<file path="config.mk">
export PLATFORM = asap7
export DESIGN_NAME = prescaler_sequencer_flat
export DESIGN_NICKNAME = d
export VERILOG_FILES = /design/src/rtl/prescaler_sequencer_if.sv /design/src/rtl/prescaler_sequencer.sv /design/src/flat_wrapper.sv
export SDC_FILE = /design/constraint.sdc
export NUM_CORES = 1
export LEC_CHECK = 0
export BUFFER_PORTS_ARGS = -buffer_cell BUFx2_ASAP7_75t_R
export CORE_UTILIZATION = 55
export CORNER = BC
export DETAILED_ROUTE_END_ITERATION = 16
export PLACE_DENSITY = 0.76
export SYNTH_ARGS = -nofsm -noshare
export SYNTH_HDL_FRONTEND = slang
export SYNTH_SLANG_ARGS = --single-unit
</file>
<file path="constraint.sdc">
# times in ps, capacitances in fF
create_clock -name clk_i -period 350 [get_ports clk_i]
set_input_delay 52.5 -clock clk_i [delete_from_list [all_inputs] [get_ports clk_i]]
set_output_delay 52.5 -clock clk_i [all_outputs]
set_load 2 [all_outputs]
</file>
<file path="src/rtl/prescaler_sequencer_if.sv">
// Control/status bundle between the register block and the prescaler sequencer.
interface prescaler_sequencer_if #(
  parameter int DIV_W = 16,
  parameter int CNT_W = 16
);
  logic             ce;
  logic             start;
  logic             stop;
  logic             cfg_we;
  logic [DIV_W-1:0] cfg_div;
  logic [CNT_W-1:0] cfg_cnt;
  logic             cfg_mode;
  logic             ceo;
  logic             busy;
  logic             done;
  logic             cfg_pend;
  logic [CNT_W-1:0] ticks_left;

  modport master (
    output ce, start, stop, cfg_we, cfg_div, cfg_cnt, cfg_mode,
    input  ceo, busy, done, cfg_pend, ticks_left
  );

  modport slave (
    input  ce, start, stop, cfg_we, cfg_div, cfg_cnt, cfg_mode,
    output ceo, busy, done, cfg_pend, ticks_left
  );
endinterface

</file>
<file path="src/rtl/prescaler_sequencer.sv">
// Prescaler run controller: divide counter emitting a one-cycle CEO tick every
// div_r enabled cycles, continuous or burst mode, with divide-ratio changes
// deferred to the next tick boundary so the tick train never glitches.
module prescaler_sequencer #(
  parameter int DIV_W       = 16,
  parameter int CNT_W       = 16,
  parameter int DIV_DEFAULT = 15,
  parameter int CNT_DEFAULT = 0
) (
  input  logic                clk_i,
  input  logic                clr_n_i,
  prescaler_sequencer_if.slave sq_if
);
  typedef enum logic {IDLE, RUN} state_e;

  localparam logic [DIV_W-1:0] ONE_D = DIV_W'(1);
  localparam logic [CNT_W-1:0] ONE_C = CNT_W'(1);

  state_e           state_q, state_d;
  logic [DIV_W-1:0] q_q, q_d;
  logic [DIV_W-1:0] div_r_q, div_r_d;
  logic [DIV_W-1:0] div_sh_q, div_sh_d;
  logic [CNT_W-1:0] cnt_r_q, cnt_r_d;
  logic [CNT_W-1:0] rem_q, rem_d;
  logic             mode_q, mode_d;
  logic             pend_q, pend_d;
  logic             done_q, done_d;

  logic             busy;
  logic             ceo;
  logic [DIV_W-1:0] div_m1;
  logic [DIV_W-1:0] wr_div;
  logic [CNT_W-1:0] eff_cnt;
  logic             eff_mode;

  // A written ratio of 0 would never wrap; treat it as 1.
  assign wr_div   = (sq_if.cfg_div == '0) ? ONE_D : sq_if.cfg_div;
  // A write in the START cycle governs the run it starts.
  assign eff_cnt  = sq_if.cfg_we ? sq_if.cfg_cnt  : cnt_r_q;
  assign eff_mode = sq_if.cfg_we ? sq_if.cfg_mode : mode_q;

  assign div_m1 = div_r_q - ONE_D;
  assign busy   = (state_q == RUN);
  // Tick is a pure decode of registered state gated by CE.
  assign ceo    = busy && sq_if.ce && (q_q == div_m1);

  assign sq_if.ceo        = ceo;
  assign sq_if.busy       = busy;
  assign sq_if.done       = done_q;
  assign sq_if.cfg_pend   = pend_q;
  assign sq_if.ticks_left = (mode_q && busy) ? rem_q : '0;

  // State and configuration registers.
  always_ff @(posedge clk_i or negedge clr_n_i) begin
    if (!clr_n_i) begin
      state_q  <= IDLE;
      q_q      <= '0;
      div_r_q  <= DIV_W'(DIV_DEFAULT);
      div_sh_q <= DIV_W'(DIV_DEFAULT);
      cnt_r_q  <= CNT_W'(CNT_DEFAULT);
      rem_q    <= '0;
      mode_q   <= 1'b0;
      pend_q   <= 1'b0;
      done_q   <= 1'b0;
    end else begin
      state_q  <= state_d;
      q_q      <= q_d;
      div_r_q  <= div_r_d;
      div_sh_q <= div_sh_d;
      cnt_r_q  <= cnt_r_d;
      rem_q    <= rem_d;
      mode_q   <= mode_d;
      pend_q   <= pend_d;
      done_q   <= done_d;
    end
  end

  // Next-state: STOP beats START beats counting.
  always_comb begin
    state_d  = state_q;
    q_d      = q_q;
    div_r_d  = div_r_q;
    div_sh_d = div_sh_q;
    cnt_r_d  = cnt_r_q;
    rem_d    = rem_q;
    mode_d   = mode_q;
    pend_d   = pend_q;
    done_d   = 1'b0;
    case (state_q)
      IDLE: begin
        if (sq_if.cfg_we) begin
          div_r_d = wr_div;
          cnt_r_d = sq_if.cfg_cnt;
          mode_d  = sq_if.cfg_mode;
          pend_d  = 1'b0;
        end
        if (sq_if.start && !sq_if.stop) begin
          if (eff_mode && (eff_cnt == '0)) begin
            done_d = 1'b1;             // empty burst completes immediately
          end else begin
            state_d = RUN;
            q_d     = '0;
            rem_d   = eff_cnt;
          end
        end
      end
      RUN: begin
        if (sq_if.stop) begin
          state_d = IDLE;
          q_d     = '0;
          // Leaving RUN: any ratio update lands now; a write in this cycle wins.
          if (sq_if.cfg_we) begin
            div_r_d = wr_div;
            pend_d  = 1'b0;
          end else if (pend_q) begin
            div_r_d = div_sh_q;
            pend_d  = 1'b0;
          end
        end else begin
          if (ceo) begin
            q_d = '0;
            if (pend_q) begin
              div_r_d = div_sh_q;
              pend_d  = 1'b0;
            end
            if (mode_q) begin
              if (rem_q == ONE_C) begin
                state_d = IDLE;
                rem_d   = '0;
                done_d  = 1'b1;
              end else if (rem_q != '0) begin
                rem_d = rem_q - ONE_C;
              end
            end
          end else if (sq_if.ce) begin
            q_d = q_q + ONE_D;
          end
          // Writes made while running wait for the following wrap; if this
          // edge ends the burst there is no wrap left, so apply directly.
          if (sq_if.cfg_we) begin
            if (state_d == IDLE) begin
              div_r_d = wr_div;
              pend_d  = 1'b0;
            end else begin
              div_sh_d = wr_div;
              pend_d   = 1'b1;
            end
          end
        end
      end
      default: state_d = IDLE;
    endcase
  end
endmodule
</file>
<file path="src/flat_wrapper.sv">
// flat-port wrapper written by rule: the top's interface ports become plain ports
module prescaler_sequencer_flat 
#(
  parameter int DIV_W       = 16,
  parameter int CNT_W       = 16,
  parameter int DIV_DEFAULT = 15,
  parameter int CNT_DEFAULT = 0
)
  (clk_i, clr_n_i, sq_if_ce, sq_if_start, sq_if_stop, sq_if_cfg_we, sq_if_cfg_div, sq_if_cfg_cnt, sq_if_cfg_mode, sq_if_ceo, sq_if_busy, sq_if_done, sq_if_cfg_pend, sq_if_ticks_left);
  prescaler_sequencer_if #(.DIV_W(DIV_W), .CNT_W(CNT_W)) sq_if_i ();
  input  logic clk_i;
  input  logic clr_n_i;
  input wire logic [$bits(sq_if_i.ce)-1:0] sq_if_ce;
  input wire logic [$bits(sq_if_i.start)-1:0] sq_if_start;
  input wire logic [$bits(sq_if_i.stop)-1:0] sq_if_stop;
  input wire logic [$bits(sq_if_i.cfg_we)-1:0] sq_if_cfg_we;
  input wire logic [$bits(sq_if_i.cfg_div)-1:0] sq_if_cfg_div;
  input wire logic [$bits(sq_if_i.cfg_cnt)-1:0] sq_if_cfg_cnt;
  input wire logic [$bits(sq_if_i.cfg_mode)-1:0] sq_if_cfg_mode;
  output wire logic [$bits(sq_if_i.ceo)-1:0] sq_if_ceo;
  output wire logic [$bits(sq_if_i.busy)-1:0] sq_if_busy;
  output wire logic [$bits(sq_if_i.done)-1:0] sq_if_done;
  output wire logic [$bits(sq_if_i.cfg_pend)-1:0] sq_if_cfg_pend;
  output wire logic [$bits(sq_if_i.ticks_left)-1:0] sq_if_ticks_left;
  assign sq_if_i.ce = sq_if_ce;
  assign sq_if_i.start = sq_if_start;
  assign sq_if_i.stop = sq_if_stop;
  assign sq_if_i.cfg_we = sq_if_cfg_we;
  assign sq_if_i.cfg_div = sq_if_cfg_div;
  assign sq_if_i.cfg_cnt = sq_if_cfg_cnt;
  assign sq_if_i.cfg_mode = sq_if_cfg_mode;
  assign sq_if_ceo = sq_if_i.ceo;
  assign sq_if_busy = sq_if_i.busy;
  assign sq_if_done = sq_if_i.done;
  assign sq_if_cfg_pend = sq_if_i.cfg_pend;
  assign sq_if_ticks_left = sq_if_i.ticks_left;
  prescaler_sequencer #(.DIV_W(DIV_W), .CNT_W(CNT_W), .DIV_DEFAULT(DIV_DEFAULT), .CNT_DEFAULT(CNT_DEFAULT)) u_core (.clk_i(clk_i), .clr_n_i(clr_n_i), .sq_if(sq_if_i));
endmodule
</file>
==> results.md, run 1 <==
* Vias at a little over 7k
* Outcome: complete, no violations
* Post-synth top area share at 34.35%
* Critical path class: flip-flop to output port
* Final period util at slightly below 100%
* Peak fanout along the critical path at 5
* Clock Latency Late Sink at around 50 ps
* Final nets at a little under 900
* Sequential area share after synthesis at about 34%
* Synth top area cells: DFFASRHQNx1 34%, NAND2x1 6.6%, OA21x2 6.6%, NOR2x1 5.0%, AO21x1 4.7%
* Starting density of the core at ~57%
* Clock skew at 4.292 ps
* Vias in the first global route at 6569
* Fmax at between 2000 and 3000 MHz
* HP Start: sq_if_cfg_div[1]
* HP Class: input pin to flip-flop
* Most common cell in the netlist: DFFASRHQNx1
* Max clock buf depth at 2
* Hold Path Depth at 2
* RSZ-0062 raised after global routing: false
* Util after Layout at between 60 and 70%
* Largest net degree at the start of global routing at 47
* Simple-gate share of the synthesized area at 27.49%
* Seq cells post-synth at 84
* Yosys top cell by area: DFFASRHQNx1
* H-tree Lvls at 3
* P&R area growth vs syn at 11.91%
* CTS Sinks at 84
* PwrDens at about 12000 nW/um^2
* Setup TNS at 0 ps
* IO buf count at 58
* Max Cap Violations at 0
* Core outline area at roughly 160 sq um
* Final setup violation count at 0
* Crit path arrival time at roughly 300 ps
* Final wirelength at ~2100 microns
* Mapped cell area at 92.70 sq um
* Vias per cell at around 7.7
* M2 usage in global routing at approximately a quarter
* Startpoint types: flip-flop
* Core Rows at between 40 and 50
* Worst hold endpoint: u_core.div_sh_q[1]$_DFFE_PN1P_
* XOR/XNOR Fraction of Synth Area at approximately 4.3%
* First-pass GRT wire length at 3271 microns
* Die area at between 200 and 250 sq um
* Filler cells at 877
* Adder-cell share of the synthesized area at 0%
* Flop2flop setup slack at between 8 and 9 ps
* M4 GRT Util at under 10%
* Critical R2R Launch: u_core.div_r_q[2]$_DFFE_PN1P_
* HPWL after DPL at between 1500 and 2000 microns
* DIE HEIGHT at between 10 and 15 microns
* Min Tclk post-route at about 340 ps
* Slew Viols, Final at 0
* Root buf cell: BUFx4
* Post-Syn Area per Cell at around 0.13 sq um
* M4 wire len at 238 microns
* Critical path data required time at 298 ps
* DIE WIDTH at 14.98 microns
* All-Layer GR Usage at 11.21%
* Reg clk slew, reported paths at 22 ps
* Initial DRC count at 161
* Least-Margin Pin Slew at between 150 and 200 ps
* Hold Fails Final Rpt at 0
* Worst VDD drop at about 0.0030 V
* Yosys cell types at 43
* Routed wl M3 at 1030 microns
* Post-synth top flop: DFFASRHQNx1
* TritonCTS buffer count at 9
* Slew margin rel. at about two fifths
* Worst r2r path cells at 11
* CTS tree: done
* GPL Wtd Cong at 0.5827
* CP Capture Type: output port
* IO Count at a little under 60
* Pleak at approximately 53 nW
* M2 Wirelength at approximately 740 microns
* Avg WL per Cell at approximately 2.2 microns
* Largest family of logic cells by synthesized area: simple AND/OR/NAND/NOR gates
* Synth Instances at 694
* Hold buffers post-CTS at 0
* Async S/R FF share, synth at 100.0%
* Layout cell share with drive strength beyond 1 at between 30% and 40%
* Drt first pass iters at 4
* M3 Track Usage GR at between 20% and 30%
* Post-synth top cells: 84 x DFFASRHQNx1, 70 x NAND2x1, 60 x OA21x2
* N_diodes at 0
* Synthesis Warnings at 1
* Residual DRC at 0
* Compound-Gate Fraction of Synth Area at 26.72%
* Layer with the highest usage: M2
* R2r endpoint: u_core.rem_q[11]$_DFFE_PN0P_
* ANT nets after route at 0
* Gr ovfl total at 0
registers in the layout, indices dropped and copies added (netlist names):
signal / cells
u_core.div_sh_q: 16
u_core.sq_if.cfg_pend: 1
u_core.sq_if.done: 1
u_core.sq_if.busy: 1
u_core.mode_q: 1
u_core.cnt_r_q: 16
u_core.q_q: 16
u_core.rem_q: 16
u_core.div_r_q: 16
placed cells by master (no fill, tap or decap), types with 8 or more instances in the layout:
| master | instances |
|---|---|
| XNOR2x2 | 15 |
| DFFASRHQNx1 | 84 |
| NAND2x1 | 70 |
| OAI21x1 | 23 |
| BUFx2 | 60 |
| AOI21x1 | 13 |
| OA211x2 | 22 |
| AND2x2 | 23 |
| AO21x1 | 50 |
| INVx1 | 37 |
| XOR2x2 | 9 |
| AOI22x1 | 11 |
| OR4x1 | 13 |
| OR3x1 | 17 |
| AND4x1 | 22 |
| OA21x2 | 60 |
| AND3x1 | 32 |
| NOR2x1 | 52 |
| OR2x2 | 12 |
| TIEHIx1 | 84 |
| AO221x1 | 8 |
| BUFx4 | 9 |
| BUFx3 | 36 |
| OAI22x1 | 12 |
metrics by stage:
| stage | worst slack (ps) | total power, mW | hold slack (ps) | std cells | area [sq um] |
|---|---|---|---|---|---|
| 3_5_place_dp | 21.98 | 1.022 | 41.42 | 898 | 101.1 |
| 4_1_cts | 0.9697 | 1.246 | 17.83 | 918 | 103.1 |
| 3_3_place_gp | 26.97 | 1.014 | 41.02 | 898 | 101.1 |
| 6_report | 5.186 | 1.255 | 19.18 | 925 | 103.7 |
| 2_1_floorplan | 40.54 | 0.9494 | 26.71 | 777 | 96.33 |
| 5_1_grt | 0.6805 | 1.292 | 17.00 | 925 | 103.7 |
critical path, cell delays in order (launching register included):
cell         delay, ps
DFFASRHQNx1         48
AND5x2              36
AND3x1              22
XNOR2x2             25
OR5x1               34
OR5x1               37
NOR2x2              18
BUFx2               20
repair_timing:
item	4_1_cts	5_1_grt
pin swaps	1	1
resized for setup	1	0
setup buffers	5	7
setup endpoints to repair	1	1
cells by family after synthesis:
kind of cell	count (synthesis)
AOI/OAI and AO/OA	217
xor gates and xnor gates	25
buffers and inverters	96
DFF	84
other	1
and+or+nand+nor	271
routing by layer:
metal  vias to the layer above  part of all wire (%)
M1                        2641                     -
M2                        3930                    36
M5                           0                   3.1
M6                           0                     0
M7                           -                     0
M3                         493                    50
M4                          64                    11
worst max path at each step:
stage | start | endpoint | slack [ps] | depth (start not counted)
2_1_floorplan | u_core.div_r_q[3]$_DFFE_PN1P_ | u_core.rem_q[14]$_DFFE_PN0P_ | 41 | 10
4_1_cts | u_core.div_r_q[3]$_DFFE_PN1P_ | sq_if_ceo | 1 | 7
5_1_grt | u_core.div_r_q[4]$_DFFE_PN0P_ | sq_if_ceo | 0.7 | 7
3_3_place_gp | u_core.div_r_q[1]$_DFFE_PN1P_ | u_core.rem_q[10]$_DFFE_PN0P_ | 27 | 9
6_report | u_core.div_r_q[4]$_DFFE_PN0P_ | sq_if_ceo | 5 | 7
3_5_place_dp | u_core.div_r_q[1]$_DFFE_PN1P_ | u_core.rem_q[10]$_DFFE_PN0P_ | 22 | 9
power breakdown:
part | switching (mW) | leakage [nW] | total [mW] | internal (mW)
clock | 0.128 | 1.20 | 0.222 | 0.0936
sequential | 0.102 | 9.70 | 0.503 | 0.401
combinational | 0.253 | 42.2 | 0.530 | 0.276
final cells by class:
type,count,area (sq um),share of cell area [%]
inverter,37,1.618,1.560
timing repair buffer,98,7.961,7.674
tap,94,2.741,2.642
sequential,84,31.84,30.70
tie,84,3.674,3.542
clock inverter,3,0.2624,0.2530
clock buffer,12,1.298,1.251
multi-input combinational,513,54.34,52.38
(Power assumes the default switching activity.)
==> run 2: changes to the inputs <==
--- a/config.mk
+++ b/config.mk
@@ -6,10 +6,10 @@
 export NUM_CORES = 1
 export LEC_CHECK = 0
 export BUFFER_PORTS_ARGS = -buffer_cell BUFx2_ASAP7_75t_R
-export CORE_UTILIZATION = 55
+export CORE_UTILIZATION = 40
 export CORNER = BC
 export DETAILED_ROUTE_END_ITERATION = 16
-export PLACE_DENSITY = 0.76
+export GPL_TIMING_DRIVEN = 0
 export SYNTH_ARGS = -nofsm -noshare
 export SYNTH_HDL_FRONTEND = slang
 export SYNTH_SLANG_ARGS = --single-unit
==> constraint.sdc (replaced) <==
# times in ps, capacitances in fF
create_clock -name clk_i -period 410 [get_ports clk_i]
set_input_delay 61.5 -clock clk_i [delete_from_list [all_inputs] [get_ports clk_i]]
set_output_delay 61.5 -clock clk_i [all_outputs]
set_load 2 [all_outputs]
==> run 2 against run 1 <==
Net effect:
- core utilization down 17 points
- worst hold slack got worse by 5.5 ps
- non-clock buffer count is 19 higher
- design area grew 2.4%
- sequential power decreased by 17%
- clock-buffer cell count unchanged
- via count rose by 3.0%
- die area up 32%
- global-route usage decreased by 2.0 points
- routed wire length is 10% higher
- combinational power decreased by 12%
- total power shrank 14%
- critical endpoint unchanged
- highest routed layer unchanged
==> results.md, run 2 (synthesized netlist as in run 1, its figures left out) <==
* Initial DRC count at 182 (+13%)
* GPL Wtd Cong at 0.6157 (+5.7%)
* Slew margin rel. at 80.19% (+39 points)
* Min Tclk post-route at 400.6 ps
* Vias in the first global route at 6716 (+2.2%)
* Hold Fails Final Rpt at 0 (unchanged)
* Residual DRC at 0 (unchanged)
* Layout cell share with drive strength beyond 1 at 34.90% (+1.4 points)
* Crit path top cell by count: OR5x1
* ANT nets after route at 0 (unchanged)
* Final setup violation count at 0 (unchanged)
* PwrDens at 10200 nW/um^2 (-16%)
* Setup TNS at 0 ps (unchanged)
* Worst VDD drop at 0.002447 V (-18%)
* Largest net degree at the start of global routing at 85 (+81%)
* Root buf cell: BUFx4
* CP Capture Type: output port
* HPWL after DPL at 1763 microns (+14%)
* Layer with the highest usage: M2
* Final wirelength at 2286 microns (+10%)
* Peak fanout along the critical path at 10 (+5)
* Largest stage delay on the critical path at 61 ps (+13 ps)
* Max clock buf depth at 2 (unchanged)
* Core outline area at 229.4 sq um (+40%)
* Drt first pass iters at 4 (unchanged)
* Critical path data required time at 349 ps (+51 ps)
* M3 Track Usage GR at 18.18% (-4.4 points)
* Critical path class: flip-flop to output port
* P&R area growth vs syn at 14.58%
* CTS Sinks at 84 (unchanged)
* Avg WL per Cell at 2.374 microns (+6.0%)
* Die area at 296.6 sq um (+32%)
* Vias per cell at 7.623 (-1.1%)
* Hold buffers post-CTS at 0 (unchanged)
* Max Cap Violations at 0 (unchanged)
* Slew Viols, Final at 0 (unchanged)
* Most frequent cells in the layout: 104 x BUFx2, 84 x DFFASRHQNx1, 84 x TIEHIx1, 70 x NAND2x1, 60 x OA21x2
* Clock skew at 4.869 ps (+0.5766 ps)
* M2 usage in global routing at 23.00% (-3.5 points)
* Least-Margin Pin Slew at 63.40 ps (-125.0 ps)
* Fmax at around 2500 MHz
* CTS tree: done
* IO buf count at 56 (-3.4%)
* Startpoint types: flip-flop
* Core Rows at 56 (+19%)
* N_diodes at 0 (unchanged)
* H-tree Lvls at 3 (unchanged)
* Outcome: complete, no violations
* Worst-path cell chain: AND5x2 > AND3x1 > XNOR2x2 > OR5x1 > OR5x1 > NOR2x1 > BUFx3 > BUFx2
* DIE WIDTH at 17.22 microns (+15%)
* Crit path arrival time at 339 ps (+47 ps)
* HP Class: input pin to async pin
* M4 GRT Util at 1.791% (-0.67 points)
* TritonCTS buffer count at 9 (unchanged)
* RSZ-0062 raised after global routing: false
* Reg clk slew, reported paths at 23 ps (about the same)
* Pleak at 54.75 nW (+3.1%)
* Worst r2r path cells at 9 (-2)
* Slowest CP cell: DFFASRHQNx1
* Gr ovfl total at 0 (unchanged)
* Final nets at 885 (+2.2%)
* All-Layer GR Usage at 9.260% (-2.0 points)
* Vias at 7341 (+3.0%)
* Final period util at 97.71%
* First-pass GRT wire length at 3545 microns (+8.4%)
* Clock Latency Late Sink at 51 ps (about the same)
* DIE HEIGHT at 17.22 microns (+15%)
* Starting density of the core at 40.40% (-16 points)
* Most common cell after layout, fill and taps aside: BUFx2
* IO Count at 59 (unchanged)
* Util after Layout at 46.30% (-17 points)
## run 2: changes by cell type in the layout (fill, tap and decap cells not counted), sizes merged
cell | previous run | this run
CKINVDC | 0 | 1
BUF | 110 | 129
## run 2: path summary, 6_finish.rpt
| kind | from | endpoint | slack (ps) |
|---|---|---|---|
| min reg2reg | u_core.cnt_r_q[12]$_DFFE_PN0N_ | u_core.cnt_r_q[12]$_DFFE_PN0N_ | 42 |
| max in group asynchronous | clr_n_i | u_core.div_sh_q[3]$_DFFE_PN1P_ | 319 |
| min | clr_n_i | u_core.rem_q[7]$_DFFE_PN0P_ | 14 |
| max | u_core.div_r_q[4]$_DFFE_PN0P_ | sq_if_ceo | 9 |
| min in group clk_i | sq_if_cfg_cnt[5] | u_core.cnt_r_q[5]$_DFFE_PN0N_ | 27 |
| max reg2reg | u_core.div_r_q[4]$_DFFE_PN0P_ | u_core.rem_q[14]$_DFFE_PN0P_ | 69 |
## run 2: report_power, final
| group | internal, mW | switching, mW |
|---|---|---|
| Combinational | 0.237 | 0.232 |
| Clock | 0.0822 | 0.115 |
| Sequential | 0.342 | 0.0745 |
| Total | 0.661 | 0.422 |
## run 2: final cells by class
cell class | instances | area (sq um)
Buffer | 59 | 4.928
Clock buffer | 12 | 1.298
Clock inverter | 4 | 0.5832
Fill cell | 1231 | 123.2
Inverter | 37 | 1.618
Multi-Input combinational cell | 513 | 54.28
Sequential cell | 84 | 31.84
Tap cell | 112 | 3.266
Tie cell | 84 | 3.674
Timing Repair Buffer | 58 | 4.724
## run 2: per-stage QoR
stage	hold slack, ps	setup slack (ps)	area [sq um]	std cells	power (mW)
after global routing	10.84	1.309	106.2	963	1.117
after floorplan	35.71	98.43	96.33	777	0.8105
after CTS	25.36	2.230	105.6	961	1.083
after global placement	40.73	60.47	103.7	945	0.8834
after detailed placement	40.90	59.23	103.7	945	0.8879
final	13.68	9.403	106.2	963	1.084
## run 2: worst max-delay path: cells and delay by family, from the launching register on
kind          cells  cell delay [ps]
buf+inv           2               46
simple gates      5              152
xor+xnor          1               25
flops             1               61
## run 2: timing repair
item / 4_1_cts / 5_1_grt
setup endpoints to repair: 0 / 1
resized for setup: 0 / 1
setup buffers: 0 / 0
## run 2: layer usage
layer | vias to the layer above | routed length, microns | share of wire, %
M2 | 4195 | 929 | 41
M5 | 0 | 55 | 2.4
M1 | 2679 | - | -
M4 | 60 | 187 | 8.2
M7 | - | 0 | 0
M3 | 407 | 1113 | 49
M6 | 0 | 0 | 0
==> run 3: changes to the inputs <==
==> constraint.sdc (replaced) <==
# times in ps, capacitances in fF
create_clock -name clk_i -period 510 [get_ports clk_i]
set_input_delay 76.5 -clock clk_i [delete_from_list [all_inputs] [get_ports clk_i]]
set_output_delay 76.5 -clock clk_i [all_outputs]
set_load 2 [all_outputs]
==> run 3 against run 2 <==
Net effect:
- register-to-register slack gained 100 ps
- global-route usage is the same
- combinational power shrank 20%
- clock skew is essentially flat
- total power shrank 20%
- critical path type unchanged
- cell count is the same
- critical path depth is the same
- highest routed layer unchanged
- core utilization is essentially flat
- die area is the same
- first-iteration DRC count is the same
- clock-buffer cell count is the same
- sequential share of layout area is essentially flat
==> results.md, run 3 (synthesized netlist as in run 1, its figures left out) <==
* Clock skew at 4.869 ps (+0.00001000 ps)
* Critical R2R Launch: u_core.div_r_q[4]$_DFFE_PN0P_
* Most frequent cells in the layout: 105 x BUFx2, 84 x DFFASRHQNx1, 84 x TIEHIx1, 70 x NAND2x1, 60 x OA21x2
* Drt first pass iters at 4 (unchanged)
* Initial DRC count at 182 (unchanged)
* Setup TNS at 0 ps (unchanged)
* Max clock buf depth at 2 (unchanged)
* Startpoint types: flip-flop
* Final instance area at 106.2 sq um (about the same)
* First-pass GRT wire length at 3545 microns (unchanged)
* Largest net degree at the start of global routing at 85 (unchanged)
* P&R area growth vs syn at 14.56% (about the same)
* Root buf cell: BUFx4
* Crit path arrival time at 347 ps (+7 ps)
* Worst r2r path cells at 9 (unchanged)
* Sw Share at 38.98% (about the same)
* IO Count at 59 (unchanged)
* Fmax at around 2400 MHz
* Residual DRC at 0 (unchanged)
* HP Class: input pin to async pin
* Hold Fails Final Rpt at 0 (unchanged)
* Peak fanout along the critical path at 10 (unchanged)
* Post-CTS sizing at 0 (unchanged)
* Slew Viols, Final at 0 (unchanged)
* Reg power frac at 38.4% (about the same)
* IO buf count at 56 (unchanged)
* Routed wl M3 at 1113 microns (unchanged)
* Vias in the first global route at 6716 (unchanged)
* Worst-path cell chain: AND5x2 > AND3x1 > XNOR2x2 > OR5x1 > OR5x1 > NOR2x1 > BUFx2 > BUFx2
* All-Layer GR Usage at 9.260% (unchanged)
* Post-DP Area at 103.7 sq um (unchanged)
* Critical path data required time at 434 ps (+85 ps)
* Die area at 296.6 sq um (unchanged)
* Pleak at 54.71 nW (about the same)
* Slowest CP cell: DFFASRHQNx1
* Most common cell after layout, fill and taps aside: BUFx2
* Clock Latency Late Sink at 51 ps (about the same)
* Gr ovfl total at 0 (unchanged)
* Largest stage delay on the critical path at 61 ps (about the same)
* CTS tree: done
* PwrDens at 8202 nW/um^2 (-20%)
* RSZ-0062 raised after global routing: false
* R2r endpoint: u_core.rem_q[14]$_DFFE_PN0P_
* Clock Power Share at 18.2% (about the same)
* Worst VDD drop at 0.001967 V (-20%)
* Avg WL per Cell at 2.374 microns (unchanged)
* CTS Sinks at 84 (unchanged)
* Core outline area at 229.4 sq um (unchanged)
* Final period util at about 83%
* Vias at 7341 (unchanged)
* Least-Margin Pin Slew at 63.40 ps (unchanged)
* M4 wire len at 187 microns (unchanged)
* Internal at 0.5315 mW (-20%)
* Setup bufs post-CTS at 0 (unchanged)
* Min Tclk post-route at 423.0 ps
* Core Rows at 56 (unchanged)
* Hold buffers post-CTS at 0 (unchanged)
* Final nets at 885 (unchanged)
* Slew margin rel. at 80.19% (unchanged)
* TritonCTS buffer count at 9 (unchanged)
* M2 Wirelength at 929 microns (unchanged)
* Vias per cell at 7.623 (unchanged)
* Final wirelength at 2286 microns (unchanged)
* DIE HEIGHT at 17.22 microns (unchanged)
* ANT nets after route at 0 (unchanged)
* HPWL after DPL at 1763 microns (unchanged)
* CP Launch Point: u_core.div_r_q[4]$_DFFE_PN0P_
* DIE WIDTH at 17.22 microns (unchanged)
* Layout cell share with drive strength beyond 1 at 34.90% (unchanged)
* Critical path class: flip-flop to output port
* Reg clk slew, reported paths at 23 ps (about the same)
* Net switching power at 0.3396 mW (-20%)
* Starting density of the core at 40.40% (unchanged)
* Hold_ws at 28.68 ps (+15.00 ps)
* Flop2flop setup slack at 169 ps (+100 ps)
* Outcome: complete, no violations
* N_diodes at 0 (unchanged)
* Combinational share of power at 43.3% (about the same)
* H-tree Lvls at 3 (unchanged)
* Final setup violation count at 0 (unchanged)
* Max Cap Violations at 0 (unchanged)
* CP Capture Type: output port
* GPL Wtd Cong at 0.6157 (unchanged)
## run 3: cell types whose count changed in the layout (fill, tap and decap cells not counted)
| cell | delta |
|---|---|
| BUFx2 | +1 |
| BUFx3 | -1 |
## run 3: how the worst max path moves through the flow
stage / slack (ps) / cells past startpoint / to
floorplan: 183 / 8 / sq_if_ceo
global placement: 145 / 8 / sq_if_ceo
detailed placement: 144 / 8 / sq_if_ceo
CTS: 87 / 8 / sq_if_ceo
global route: 79 / 9 / sq_if_ceo
finish: 87 / 8 / sq_if_ceo
## run 3: area by class of cell
cell class | instances | area (sq um)
tie | 84 | 3.674
timing repair buffer | 58 | 4.724
fill | 1231 | 123.2
inverter | 37 | 1.618
multi-input combinational | 513 | 54.28
sequential | 84 | 31.84
tap | 112 | 3.266
clock buffer | 12 | 1.298
clock inverter | 4 | 0.5832
buffer | 59 | 4.913
## run 3: power by group through the flow
stage                     combinational (mW)  sequential [mW]  clock (mW)
after floorplan                        0.322            0.330           0
after global placement                 0.369            0.341           0
after detailed placement               0.373            0.341           0
after CTS                              0.374            0.335       0.162
after global routing                   0.392            0.338       0.168
final                                  0.377            0.335       0.159
## run 3: worst max-delay path, delay by kind of cell, from the launching register on
family / cells / cell delay, ps
and+or+nand+nor: 5 / 151
buffers and inverters: 2 / 54
DFF: 1 / 61
xor gates and xnor gates: 1 / 25
## run 3: layer usage
layer / vias to the layer above / part of all wire (%) / global-route usage (%)
M2: 4195 / 41 / 23.00
M3: 407 / 49 / 18.18
M5: 0 / 2.4 / 2.246
M7: - / 0 / 0
M4: 60 / 8.2 / 1.791
M6: 0 / 0 / 0
M1: 2679 / - / -
## run 3: stage by stage
step | util (%) | worst slack, ps | std cells | power [mW]
final | 46.29 | 87.00 | 963 | 0.8711
after global routing | 46.29 | 78.56 | 963 | 0.8978
after CTS | 46.01 | 87.23 | 961 | 0.8704
after detailed placement | 45.19 | 144.2 | 945 | 0.7138
after global placement | 45.19 | 145.5 | 945 | 0.7102
after floorplan | - | 183.4 | 777 | 0.6516
